[config.mk]
export PLATFORM = asap7
export DESIGN_NAME = mem_port_arbiter
export DESIGN_NICKNAME = d
export VERILOG_FILES = /design/src/rtl/mem_port_arbiter.sv
export SDC_FILE = /design/constraint.sdc
export NUM_CORES = 1
export LEC_CHECK = 0
export ABC_CLOCK_PERIOD_IN_PS = 280
export BUFFER_PORTS_ARGS = -buffer_cell BUFx2_ASAP7_75t_R
export CAP_MARGIN = 20
export CORE_ASPECT_RATIO = 0.75
export CORE_UTILIZATION = 28
export CORNER = BC
export DETAILED_ROUTE_END_ITERATION = 10
export PLACE_DENSITY = 0.82
export SYNTH_ARGS = -nofsm -noshare
export SYNTH_HDL_FRONTEND = slang
export SYNTH_SLANG_ARGS = --single-unit
[constraint.sdc]
# times in ps, capacitances in fF
create_clock -name clock -period 280 [get_ports clock]
set_input_delay 56 -clock clock [delete_from_list [all_inputs] [get_ports clock]]
set_output_delay 56 -clock clock [all_outputs]
set_load 2 [all_outputs]
[src/rtl/mem_port_arbiter.sv]
// mem_port_arbiter: shares one single-ported slave between instruction fetch
// (read-only) and the load/store unit (read/write). The grant is decided
// combinationally while idle and then locked until the slave completes, so
// no cycles are added on either the request or the response path.
module mem_port_arbiter #(
    parameter int ADDR_WIDTH = 32,
    parameter int DATA_WIDTH = 32,
    parameter int RR_MODE    = 0,   // 0: D has priority, 1: alternate on conflict
    parameter int MAX_STREAK = 4    // D grants in a row allowed while I waits (1..15)
) (
    input  logic                    clock,
    input  logic                    reset,
    // instruction fetch side
    input  logic [ADDR_WIDTH-1:0]   i_addr,
    input  logic                    i_rd,
    output logic [DATA_WIDTH-1:0]   i_rdata,
    output logic                    i_waitrequest,
    // load/store side
    input  logic [ADDR_WIDTH-1:0]   d_addr,
    input  logic                    d_rd,
    input  logic                    d_wr,
    input  logic [DATA_WIDTH-1:0]   d_wdata,
    input  logic [DATA_WIDTH/8-1:0] d_be,
    output logic [DATA_WIDTH-1:0]   d_rdata,
    output logic                    d_waitrequest,
    // shared slave
    output logic [ADDR_WIDTH-1:0]   m_addr,
    output logic                    m_rd,
    output logic                    m_wr,
    output logic [DATA_WIDTH-1:0]   m_wdata,
    output logic [DATA_WIDTH/8-1:0] m_be,
    input  logic [DATA_WIDTH-1:0]   m_rdata,
    input  logic                    m_waitrequest,
    output logic [1:0]              owner
);

    typedef enum logic [1:0] {
        IDLE   = 2'd0,
        LOCK_I = 2'd1,
        LOCK_D = 2'd2
    } state_t;

    localparam logic [3:0] STREAK_MAX = 4'(MAX_STREAK);

    state_t     state_q, state_d;
    logic [3:0] streak_q, streak_d;
    logic       last_owner_q, last_owner_d;   // 0 = I, 1 = D

    logic d_req;
    logic grant_i;
    logic grant_d;
    logic done;

    // A simultaneous read and write from D is treated as a write.
    assign d_req = d_rd | d_wr;

    // Pick this cycle's forwarded master: free arbitration in IDLE, frozen in LOCK.
    always_comb begin
        grant_i = 1'b0;
        grant_d = 1'b0;
        if (!reset) begin
            case (state_q)
                IDLE: begin
                    if (i_rd && d_req) begin
                        if (RR_MODE != 0) begin
                            grant_i = ~last_owner_q ? 1'b0 : 1'b1;
                            grant_d = ~last_owner_q;
                        end else if (streak_q == STREAK_MAX) begin
                            grant_i = 1'b1;
                        end else begin
                            grant_d = 1'b1;
                        end
                    end else begin
                        grant_i = i_rd;
                        grant_d = d_req;
                    end
                end
                LOCK_I:  grant_i = i_rd;
                LOCK_D:  grant_d = d_req;
                default: ;
            endcase
        end
    end

    // Forward the granted request to the slave and route the response back.
    always_comb begin
        m_rd          = grant_i | (grant_d & d_rd & ~d_wr);
        m_wr          = grant_d & d_wr;
        m_addr        = '0;
        m_wdata       = '0;
        m_be          = '0;
        if (grant_i) begin
            m_addr    = i_addr;
        end else if (grant_d) begin
            m_addr    = d_addr;
            m_wdata   = d_wdata;
            m_be      = d_be;
        end
        done          = (grant_i | grant_d) & ~m_waitrequest;
        i_waitrequest = ~(grant_i & done);
        d_waitrequest = ~(grant_d & done);
        i_rdata       = m_rdata;
        d_rdata       = m_rdata;
        owner         = {grant_d, grant_i};
    end

    // Next state: lock onto a stalled winner, return to IDLE on completion or a dropped request.
    always_comb begin
        state_d      = IDLE;
        streak_d     = streak_q;
        last_owner_d = last_owner_q;
        if (done) begin
            state_d = IDLE;
        end else if (grant_i) begin
            state_d = LOCK_I;
        end else if (grant_d) begin
            state_d = LOCK_D;
        end
        if (done) begin
            last_owner_d = grant_d;
        end
        if (RR_MODE == 0) begin
            if (!i_rd || (done && grant_i)) begin
                streak_d = 4'd0;
            end else if (done && grant_d && (streak_q != STREAK_MAX)) begin
                streak_d = streak_q + 4'd1;
            end
        end
    end

    // State, streak and last-owner registers; reset abandons any transfer in flight.
    always_ff @(posedge clock) begin
        if (reset) begin
            state_q      <= IDLE;
            streak_q     <= 4'd0;
            last_owner_q <= 1'b0;
        end else begin
            state_q      <= state_d;
            streak_q     <= streak_d;
            last_owner_q <= last_owner_d;
        end
    end

    // A locked requester must keep its request up until the slave completes it.
    a_hold_i: assert property (@(posedge clock) disable iff (reset)
        (state_q == LOCK_I) |-> i_rd);
    a_hold_d: assert property (@(posedge clock) disable iff (reset)
        (state_q == LOCK_D) |-> d_req);

endmodule

## Yosys cells after proc, flatten, opt, wreduce, memory -nomap -nowiden

Index checks and enable logic that the tools add are counted.

- Register bits after elaboration: 6
- Input bits: 138
- Output and inout port bits: 138

- $add $sub $neg: 1
- Eq/ne operators: 4
- Muxes and demuxes: 16
- Bitwise logic cells: 13
- Reduce and logical (&&, ||, !) cells: 10

Operators with widths:

| cell | count |
|---|---|
| two-way mux 32 bit | 4 |
| two-way mux 4 bit | 2 |
| two-way mux 1 bit | 7 |
| AND 1 bit | 6 |
| adder 4 x 1 -> 4 bit, second input constant | 1 |
| == test 4 x 3 -> 1 bit, second input constant | 1 |
| logical AND 1 bit | 4 |
| inequality test 4 x 3 -> 1 bit, second input constant | 1 |
| NOT 1 bit | 4 |
| one-hot mux 1 bit (2 select lines) | 2 |
| OR reduction 2 bit | 2 |
| OR 1 bit | 3 |
| OR reduction 3 bit | 1 |
| == test 2 x 1 -> 1 bit, second input constant | 1 |
| == test 2 bit, second input constant | 1 |
| logical NOT 2 bit | 1 |
| two-way mux 2 bit | 1 |
| logical NOT 1 bit | 1 |
| logical OR 1 bit | 1 |

## Logic depth before layout (Yosys ltp)

Gate-level depths: netlist of run 1.

- Depth in word-level cells: 10
- Mapped depth: 5
- Gate-level depth less buffers: 4

## Least setup slack after synthesis of run 1

Ideal clock, no wire load.

- Path kind: in2out
- Start: in d_rd
- End: out m_addr[10]
- Arrival: 173.2 ps
- Path slack: 50.8 ps
- Stages: 5
- Buffers on the path: 1
- Cell sequence: OAI21x1 > AO31x2 > AND3x1 > BUFx2 > AO22x1

- Longest elaborated chain between the ends: 7
- Elaborated cells between the ends (all ways): 10

Ends and longest elaborated chain:

| item | line | text |
|---|---|---|
| from (decl) | 20 | `input logic d_rd,` |
| OR 1 bit (*) | 55 | `assign d_req = d_rd \| d_wr;` |
| logical AND 1 bit | 64 | `if (i_rd && d_req) begin` |
| two-way mux 1 bit | 64 |  |
| one-hot mux 1 bit (2 select lines) | 62 | `case (state_q)` |
| two-way mux 1 bit | 61 | `if (!reset) begin` |
| two-way mux 32 bit | 94 | `end else if (grant_d) begin` |
| two-way mux 32 bit (*) | 92 | `if (grant_i) begin` |
| to (decl) | 27 | `output logic [ADDR_WIDTH-1:0] m_addr,` |

Mark *: on every way between the ends. The rest lies on a longest branch, timed or not.

## Worst setup path after layout of run 1

- Start: reg streak_q[2]
- End: out m_addr[23]

- Longest elaborated chain between the ends: 7
- Elaborated cells between the ends (all ways): 11

Ends and longest elaborated chain:

| item | line | text |
|---|---|---|
| from (decl) | 46 | `logic [3:0] streak_q, streak_d;` |
| from (signal assigned) | 139 | `streak_q <= streak_d;` |
| == test 4 x 3 -> 1 bit (*) | 68 | `end else if (streak_q == STREAK_MAX) begin` |
| two-way mux 1 bit | 68 |  |
| two-way mux 1 bit | 64 |  |
| one-hot mux 1 bit (2 select lines) | 62 |  |
| two-way mux 1 bit | 61 |  |
| two-way mux 32 bit | 94 |  |
| two-way mux 32 bit (*) | 92 |  |

Marks and branches as above.

==> flow_summary.json, run 1 <==
{
  "postSynthCellCount": 186,
  "slew-limit-headroom_pct": 83.0,
  "cp.required_ps": 224,
  "cts_max_path_buffers": 2,
  "num_rows": 25,
  "p_clk_share_pct": 14.8,
  "vias": 2096,
  "clock.fmax_mhz": 3700,
  "setup_slack_ps": 9.45,
  "drc": 0,
  "drt_iter0_drc": 25,
  "ys_ff_latch": 6,
  "grt_pass1_vias": 2093,
  "place_ws_ps": 20.1,
  "wl_m4_um": 102,
  "die_width_um": 11.3,
  "finalHoldViolCount": 0,
  "drive_gt1_share_pct": 80.9,
  "gr-usage-m4_pct": 3.47,
  "grtUsageTotal_pct": 7.42,
  "dieArea_sq_um": 102,
  "holdCritPathClass": "flip-flop to flip-flop",
  "synth_common_cells": "BUFx2, AND2x2, AO22x1",
  "yosysWarnings": 1,
  "cts_resized": 0,
  "rsz0062_at_grt": "no",
  "crit_path_start_kind": "flip-flop",
  "cts_made_buffers": 3,
  "ys.flop_type": "DFFHQNx1",
  "diodes": 0,
  "syn2layout_area_growth_pct": 52.9,
  "busiest_layer": "M2",
  "crit_buf_inv": 3,
  "seq_area_sq_um": 1.75,
  "core_sq_um": 62.7,
  "post_drt_via_cell_ratio": 6.02,
  "clkSinkCount": 6,
  "fill_cells": 317,
  "path_cells": "INVx1, AND3x2, AOI211x1, BUFx6f, AO22x1, BUFx2",
  "finalMaxSlewViolations": 0,
  "drtPass1Iterations": 2,
  "wl_m3_um": 238,
  "start_util_pct": 29.2,
  "synth_top_area_share_pct": 27.9,
  "dp.cells": 343,
  "pwr-share-comb_pct": 65.7,
  "switching_share_pct": 33.8,
  "clk_pin_slew_ps": 9,
  "drt-m2-wl_um": 201,
  "power_density_nw_per_um2": 6210,
  "synth_area_sq_um": 18.3,
  "power_frac_seq_pct": 19.5,
  "yosys.area.top_type": "BUFx2",
  "dieHeight_um": 9.00,
  "p_leak_uw": 0.0173,
  "layout.cells.non_filler": 348,
  "finalCritPeriodShare_pct": 96.6,
  "fin_crit_ps": 271,
  "drtAntennaViolNets": 0,
  "vdd_drop_max_mv": 1.02,
  "clk_latency_ps": 26,
  "numPortBuffers": 179,
  "ctsRootBufferMaster": "BUFx2",
  "worstMarginPinSlew_ps": 54.5,
  "syn_avg_cell_area_sq_um": 0.0984,
  "path_delay_family": "buffers and inverters",
  "cts-htree-levels": 1,
  "grt-ovfl-total": 0,
  "synth.most_common_cell": "BUFx2",
  "worstSetupEndpointType": "output pin",
  "ys_types": 21,
  "gp_congestion": 0.564,
  "place_hpwl_um": 593,
  "io-pin-count": 276,
  "cts_tree": "done",
  "wire_per_inst_um": 1.96,
  "finClkSkew_ps": 1.00,
  "grt_pass1_wl_um": 961,
  "synth_seq_area_share_pct": 9.56,
  "p_sw_uw": 58.8,
  "p_int_uw": 115,
  "grt_max_degree": 52,
  "finalPower_uw": 174,
  "critPathMaxStageDelay_ps": 43,
  "cp_max_fo": 51,
  "multi_input_area_sq_um": 10.7,
  "nNetsFinal": 438,
  "critPathArrivalTime_ps": 215,
  "wl_um": 681,
  "timing.setup.tns_ps": 0,
  "async_reset_ff_share_pct": 0,
  "status": "finished, final reports clean",
  "grtUsagem3_pct": 11.5,
  "synthTopCellsByArea": "BUFx2, AND2x2, AO22x1",
  "cap_violations": 0,
  "path_class": "flip-flop to output pin",
  "slowest_stage": "DFFHQNx1",
  "grtUsagem2_pct": 13.8,
  "syn_nets": 324,
  "final-setup-viol-count": 0
}
==> worst reg2reg max path: cells and delay by family (launching register included) <==
family / cells / stage delay [ps]
compound gates: 1 / 19
flops: 1 / 41
buf+inv: 1 / 26
simple gates: 3 / 76
==> stage by stage <==
stage                     hold WS [ps]  instance area (sq um)  util (%)
after global routing              49.9                   28.0      44.6
after detailed placement          48.4                   27.6      44.0
after floorplan                   46.3                   18.3         -
final                             48.3                   28.0      44.6
after global placement            47.8                   27.6      44.0
after CTS                         48.6                   27.8      44.3
==> layout by cell type (no fill, tap or decap), types with 5 or more instances in the layout <==
master,instances
AND2x2,45
AO22x1,30
BUFx2,182
BUFx3,5
DFFHQNx1,6
INVx1,6
==> layout make-up <==
| class | instances | share of cell area [%] |
|---|---|---|
| multi-input cells | 98 | 38.1 |
| repair buffers | 185 | 48.7 |
| inverters | 6 | 0.938 |
| clock buffers | 3 | 0.782 |
| well taps | 50 | 5.21 |
| flip-flops and latches | 6 | 6.25 |
==> sequential cells by signal, summed over array words and instances (netlist names) <==
name      cells
streak_q      4
state_q       2
==> power groups by stage <==
| stage | sequential [uW] | clock [uW] | combinational, uW |
|---|---|---|---|
| after floorplan | 34.7 | 0 | 82.9 |
| after global placement | 34.7 | 0 | 114 |
| after detailed placement | 34.7 | 0 | 115 |
| after CTS | 33.9 | 26.1 | 115 |
| after global routing | 33.8 | 27.6 | 119 |
| final | 33.9 | 25.6 | 114 |
==> metal layers <==
| layer | up-vias | share of wire, % |
|---|---|---|
| M1 | 788 | - |
| M2 | 876 | 30 |
| M3 | 210 | 35 |
| M4 | 169 | 15 |
| M5 | 51 | 17 |
| M6 | 2 | 2.9 |
| M7 | - | 0 |
==> kinds of logic (layout without fill, tap and decap cells) <==
group	count (synthesis)	after routing	synth area share (%)
buf+inv	82	194	32.2
simple gates	55	55	26.9
compound gates	41	41	29.6
flops	6	6	9.56
xor+xnor	2	2	1.75
==> repair_timing <==
| action | 4_1_cts | 5_1_grt |
|---|---|---|
| setup buffers | 0 | 2 |
| endpoints found under the setup margin | 0 | 7 |
| hold buffers | 0 | 0 |
==> final timing paths <==
check                                 from                        to  slack, ps  cells past startpoint
setup / recovery  streak_q[2]$_SDFFE_PP0P_                m_addr[23]          9                      6
hold / removal    streak_q[2]$_SDFFE_PP0P_  streak_q[2]$_SDFFE_PP0P_         48                      2
hold reg to reg   streak_q[2]$_SDFFE_PP0P_  streak_q[2]$_SDFFE_PP0P_         48                      2
setup reg to reg  streak_q[1]$_SDFFE_PP0P_     state_q[1]$_SDFF_PP0_        114                      5
(Power assumes the default switching activity.)
==> run 2: changes to the inputs <==
==> constraint.sdc (replaced) <==
# times in ps, capacitances in fF
create_clock -name clock -period 280 [get_ports clock]
set_input_delay 0 -clock clock [delete_from_list [all_inputs] [get_ports clock]]
set_output_delay 0 -clock clock [all_outputs]
set_load 2 [all_outputs]
==> run 2 against run 1 <==
  * Sequential share of layout area is 0.073 points higher
  * Non-clock buffer count is 3 lower
  * Cell count is 0.86% lower
  * Setup slack better by 32 ps
  * Via count is 1.1% lower
  * Die area stayed put
  * First-iteration DRC count is 76% lower
  * Sequential power hardly changed
  * Flip-flop and latch count stayed put
  * Combinational power hardly changed
  * Global-route usage hardly changed
  * Critical path depth stayed put
  * Largest cell class unchanged
==> flow_summary.json, run 2 (same netlist as run 1, synthesis figures left out) <==
{
  "start_util_pct": 29.2,
  "grt_pass1_vias": 2093,
  "gp_congestion": 0.571,
  "power_density_nw_per_um2": 6300,
  "final_common_cell": "BUFx2",
  "largest_register_ffs": 4,
  "cap_violations": 0,
  "dieArea_sq_um": 102,
  "p_leak_uw": 0.0168,
  "wl_m4_um": 99,
  "wire_per_inst_um": 1.96,
  "crit_path_start_kind": "flip-flop",
  "grt-ovfl-total": 0,
  "holdCritPathClass": "input port to output pin",
  "cts_made_buffers": 3,
  "hold_buffers": 0,
  "cts-htree-levels": 1,
  "grt_max_degree": 51,
  "drc": 0,
  "drive_gt1_share_pct": 80.7,
  "cts_setup_buffers": 0,
  "path_class": "flip-flop to output pin",
  "drt_iter0_drc": 6,
  "r2r_cells": 5,
  "clock.fmax_mhz": 4180,
  "p_int_uw": 115,
  "critPathArrivalTime_ps": 239,
  "clk_latency_ps": 27,
  "dp.cells": 342,
  "layout_common_cells": "BUFx2, AND2x2, AO22x1, INVx1, DFFHQNx1",
  "drtAntennaViolNets": 0,
  "numPortBuffers": 179,
  "p_sw_uw": 59.6,
  "finalHoldViolCount": 0,
  "cts_max_path_buffers": 2,
  "power_frac_seq_pct": 19.4,
  "vias": 2073,
  "ctsRootBufferMaster": "BUFx2",
  "vdd_drop_max_mv": 1.28,
  "cp_max_fo": 50,
  "top_register": "streak_q",
  "pwr-share-comb_pct": 65.1,
  "cp.required_ps": 280,
  "io-pin-count": 276,
  "fin_crit_ps": 239,
  "place_hpwl_um": 596,
  "core_sq_um": 62.7,
  "final-setup-viol-count": 0,
  "grt_pass1_wl_um": 963,
  "nNetsFinal": 435,
  "clkSinkCount": 6,
  "reg_top3": "streak_q x4, state_q x2",
  "layout.cells.non_filler": 345,
  "min_delay_path_depth": 0,
  "cts_resized": 0,
  "timing.setup.tns_ps": 0,
  "cts_tree": "done",
  "clk_pin_slew_ps": 9,
  "finalCritPeriodShare_pct": 85.4,
  "die_width_um": 11.3,
  "diodes": 0,
  "syn2layout_area_growth_pct": 51.2,
  "switching_share_pct": 34.2,
  "drtPass1Iterations": 3,
  "finClkSkew_ps": 1.55,
  "dieHeight_um": 9.00,
  "fill_cells": 330,
  "slew-limit-headroom_pct": 69.4,
  "worstSetupEndpointType": "output pin",
  "drt-m2-wl_um": 196,
  "post_drt_via_cell_ratio": 6.01,
  "grtUsageTotal_pct": 7.40,
  "wl_um": 676,
  "p_clk_share_pct": 15.4,
  "num_rows": 25,
  "status": "finished, final reports clean",
  "rsz0062_at_grt": "no",
  "wl_m3_um": 239,
  "finalMaxSlewViolations": 0,
  "worstMarginPinSlew_ps": 98.0
}
==> run 2: worst max-delay path, stage by stage, from the launching register on <==
cell and delay [ps]:
DFFHQNx1 46, AND2x2 20, AND3x2 25, AOI211x1 16
BUFx3 31, AO22x1 36, BUFx2 16
==> run 2: cell type report <==
| class | count | area [sq um] | area share, % |
|---|---|---|---|
| clock buffer | 3 | 0.219 | 0.791 |
| inverter | 6 | 0.262 | 0.949 |
| multi-input combinational | 98 | 10.7 | 38.5 |
| sequential | 6 | 1.75 | 6.33 |
| tap | 50 | 1.46 | 5.27 |
| timing repair buffer | 182 | 13.3 | 48.1 |
==> run 2: power by group through the flow <==
stage	combinational, uW	clock (uW)	sequential (uW)
floorplan	82.9	0	34.7
global placement	113	0	34.7
detailed placement	114	0	34.7
CTS	114	27.6	33.8
global route	118	29.0	33.8
finish	113	26.9	33.8
==> run 2: metrics by stage <==
stage                     area [sq um]  util (%)  total power [uW]  setup slack, ps  hold slack [ps]
after floorplan                   18.3         -               118              109             12.2
after global placement            27.4      43.8               148             83.4           0.0597
after detailed placement          27.4      43.8               149             79.1           0.0597
after CTS                         27.7      44.1               176             49.2           0.0597
after global routing              27.7      44.1               181             33.9           0.0718
final                             27.7      44.1               174             41.0           0.0431
==> run 2: path summary, 6_finish.rpt <==
kind | startpoint | to | slack (ps)
setup / recovery | streak_q[1]$_SDFFE_PP0P_ | m_addr[21] | 41
hold / removal | m_rdata[25] | d_rdata[25] | 0.04
setup reg to reg | streak_q[1]$_SDFFE_PP0P_ | state_q[1]$_SDFF_PP0_ | 103
hold reg to reg | streak_q[2]$_SDFFE_PP0P_ | streak_q[2]$_SDFFE_PP0P_ | 48
==> run 2: per-layer routing <==
metal	track usage, %	share of wire [%]	vias to the layer above
M1	-	-	782
M2	13.3	29	865
M3	11.9	35	206
M4	3.43	15	164
M5	6.97	18	56
M6	2.62	3.1	0
M7	0	0	-
==> run 3: changes to the inputs <==
Settings changed: ABC_AREA from default to 1, CORE_UTILIZATION 28 to 30, PLACE_DENSITY 0.82 to 0.83.
==> run 3 against run 2 <==
  * Fmax increased by 8.6%
  * Flip-flop and latch count stayed put
  * Synthesized area increased by 13%
  * Critical endpoint is now m_addr[2]
  * Via count rose by 14%
==> flow_summary.json, run 3 <==
{
  "syn_nets": 342,
  "place_ws_ps": 93.4,
  "pwr-share-comb_pct": 66.9,
  "async_reset_ff_share_pct": 0,
  "clock.fmax_mhz": 4550,
  "grt_pass1_vias": 2215,
  "p_sw_uw": 64.0,
  "path_cells": "AND2x4, NAND2x1, AOI21x1, BUFx3, AO22x1, BUFx2",
  "synth_compound_area_share_pct": 26.7,
  "post_drt_via_cell_ratio": 6.49,
  "io-pin-count": 276,
  "slowest_stage": "DFFHQNx1",
  "top_register": "streak_q",
  "path_delay_family": "flip-flops",
  "nNetsFinal": 451,
  "crit_path_start_kind": "flip-flop",
  "syn_avg_cell_area_sq_um": 0.101,
  "drt_iter0_drc": 60,
  "clkSinkCount": 6,
  "drive_gt1_share_pct": 74.0,
  "cts_max_path_buffers": 2,
  "worstMarginPinSlew_ps": 82.0,
  "grt-ovfl-total": 0,
  "crit_buf_inv": 2,
  "syn2layout_area_growth_pct": 43.7,
  "vias": 2356,
  "cap_violations": 0,
  "ctsRootBufferMaster": "BUFx2",
  "drc": 0,
  "reg_top3": "streak_q x4, state_q x2",
  "clk_pin_slew_ps": 10,
  "synth_adder_area_share_pct": 0,
  "critPathMaxStageDelay_ps": 53,
  "core_sq_um": 66.7,
  "grtUsageTotal_pct": 8.27,
  "final_common_cell": "BUFx2",
  "hold_buffers": 0,
  "cp_max_fo": 33,
  "synthSimpleGateAreaFrac_pct": 31.5,
  "path_class": "flip-flop to output pin",
  "num_rows": 26,
  "synth_top_area_share_pct": 26.2,
  "vdd_drop_max_mv": 0.943,
  "worstSetupEndpointType": "output pin",
  "setup_slack_ps": 60.0,
  "synth_xor_xnor_area_share_pct": 1.56,
  "drtAntennaViolNets": 0,
  "gr-usage-m4_pct": 3.88,
  "gp_congestion": 0.598,
  "clk_latency_ps": 26,
  "p_int_uw": 116,
  "cts_resized": 0,
  "finClkSkew_ps": 1.35,
  "layout_common_cells": "BUFx2, AND3x1, AO22x2, NAND2x1, INVx1",
  "synth_seq_area_share_pct": 8.49,
  "wl_um": 781,
  "fin_crit_ps": 220,
  "synth_common_cells": "BUFx2, AND3x1, AO22x2",
  "synth_comb_area_leader": "buffers and inverters",
  "timing.setup.tns_ps": 0,
  "slew-limit-headroom_pct": 74.4,
  "finalMaxSlewViolations": 0,
  "diodes": 0,
  "holdCritPathClass": "input port to output pin",
  "critPathArrivalTime_ps": 220,
  "finalCritPeriodShare_pct": 78.6,
  "yosysWarnings": 1,
  "place_hpwl_um": 675,
  "cts_made_buffers": 3,
  "die_width_um": 11.6,
  "cp.required_ps": 280,
  "p_clk_share_pct": 14.2,
  "grtUsagem3_pct": 12.1,
  "numPortBuffers": 179,
  "ys.flop_type": "DFFHQNx1",
  "grt_pass1_wl_mm": 1.13,
  "synth.most_common_cell": "BUFx2",
  "ys_types": 24,
  "switching_share_pct": 35.6,
  "cts_tree": "done",
  "power_frac_seq_pct": 18.9,
  "status": "finished, final reports clean",
  "ys_ff_latch": 6,
  "synthTopCellsByArea": "BUFx2, AO22x2, AND3x1",
  "dieArea_sq_um": 106,
  "start_util_pct": 30.9,
  "yosys.area.top_type": "BUFx2",
  "drtPass1Iterations": 3,
  "grtUsagem2_pct": 16.0,
  "power_density_nw_per_um2": 6070,
  "dieHeight_um": 9.18,
  "p_leak_uw": 0.0184,
  "cts-htree-levels": 1,
  "postSynthCellCount": 204,
  "busiest_layer": "M2",
  "grt_max_degree": 37,
  "finalHoldViolCount": 0,
  "largest_register_ffs": 4,
  "final-setup-viol-count": 0,
  "wire_per_inst_um": 2.15,
  "cts_setup_buffers": 0,
  "rsz0062_at_grt": "no",
  "synth_area_sq_um": 20.6
}
run 3: routing by layer:
layer | up-vias | share of wire, % | wire length [um]
M1 | 850 | - | -
M2 | 1035 | 31 | 245
M3 | 238 | 34 | 265
M4 | 178 | 13 | 99
M5 | 55 | 18 | 139
M6 | 0 | 3.7 | 29
M7 | - | 0 | 0
run 3: layout make-up:
class | instances | area, sq um
clock buffers | 3 | 0.219
repair buffers | 182 | 13.3
flip-flops and latches | 6 | 1.75
multi-input cells | 110 | 12.3
fillers | 335 | 37.1
inverters | 10 | 0.510
well taps | 52 | 1.52
run 3: power by group through the flow:
stage          clock (uW)  combinational (uW)  sequential [uW]
6_report             25.5                 120             33.9
5_1_grt              27.3                 125             33.9
4_1_cts              25.8                 121             33.9
3_5_place_dp            0                 120             34.7
3_3_place_gp            0                 119             34.7
2_1_floorplan           0                90.7             34.7
run 3: final timing paths:
kind | start | end | slack, ps | cells past startpoint
worst min register to register | streak_q[2]$_SDFFE_PP0P_ | streak_q[2]$_SDFFE_PP0P_ | 60 | 3
worst max-delay path | streak_q[0]$_SDFFE_PP0P_ | m_addr[2] | 60 | 6
worst max register to register | streak_q[0]$_SDFFE_PP0P_ | streak_q[1]$_SDFFE_PP0P_ | 121 | 5
worst min-delay path | m_rdata[29] | i_rdata[29] | 0.05 | 0
run 3: per-stage QoR:
stage | hold WS (ps) | cell area [sq um] | utilization [%] | power, uW | instances
6_report | 0.0498 | 29.6 | 44.4 | 180 | 363
3_3_place_gp | 0.0597 | 29.4 | 44.1 | 154 | 360
2_1_floorplan | 12.2 | 20.6 | - | 125 | 204
4_1_cts | 0.0597 | 29.6 | 44.4 | 180 | 363
5_1_grt | 0.0678 | 29.6 | 44.4 | 186 | 363
3_5_place_dp | 0.0597 | 29.4 | 44.1 | 155 | 360
run 3: cell families after synthesis:
family,Yosys count
compound gates,40
xor+xnor,2
buf+inv,88
flops,6
simple gates,68
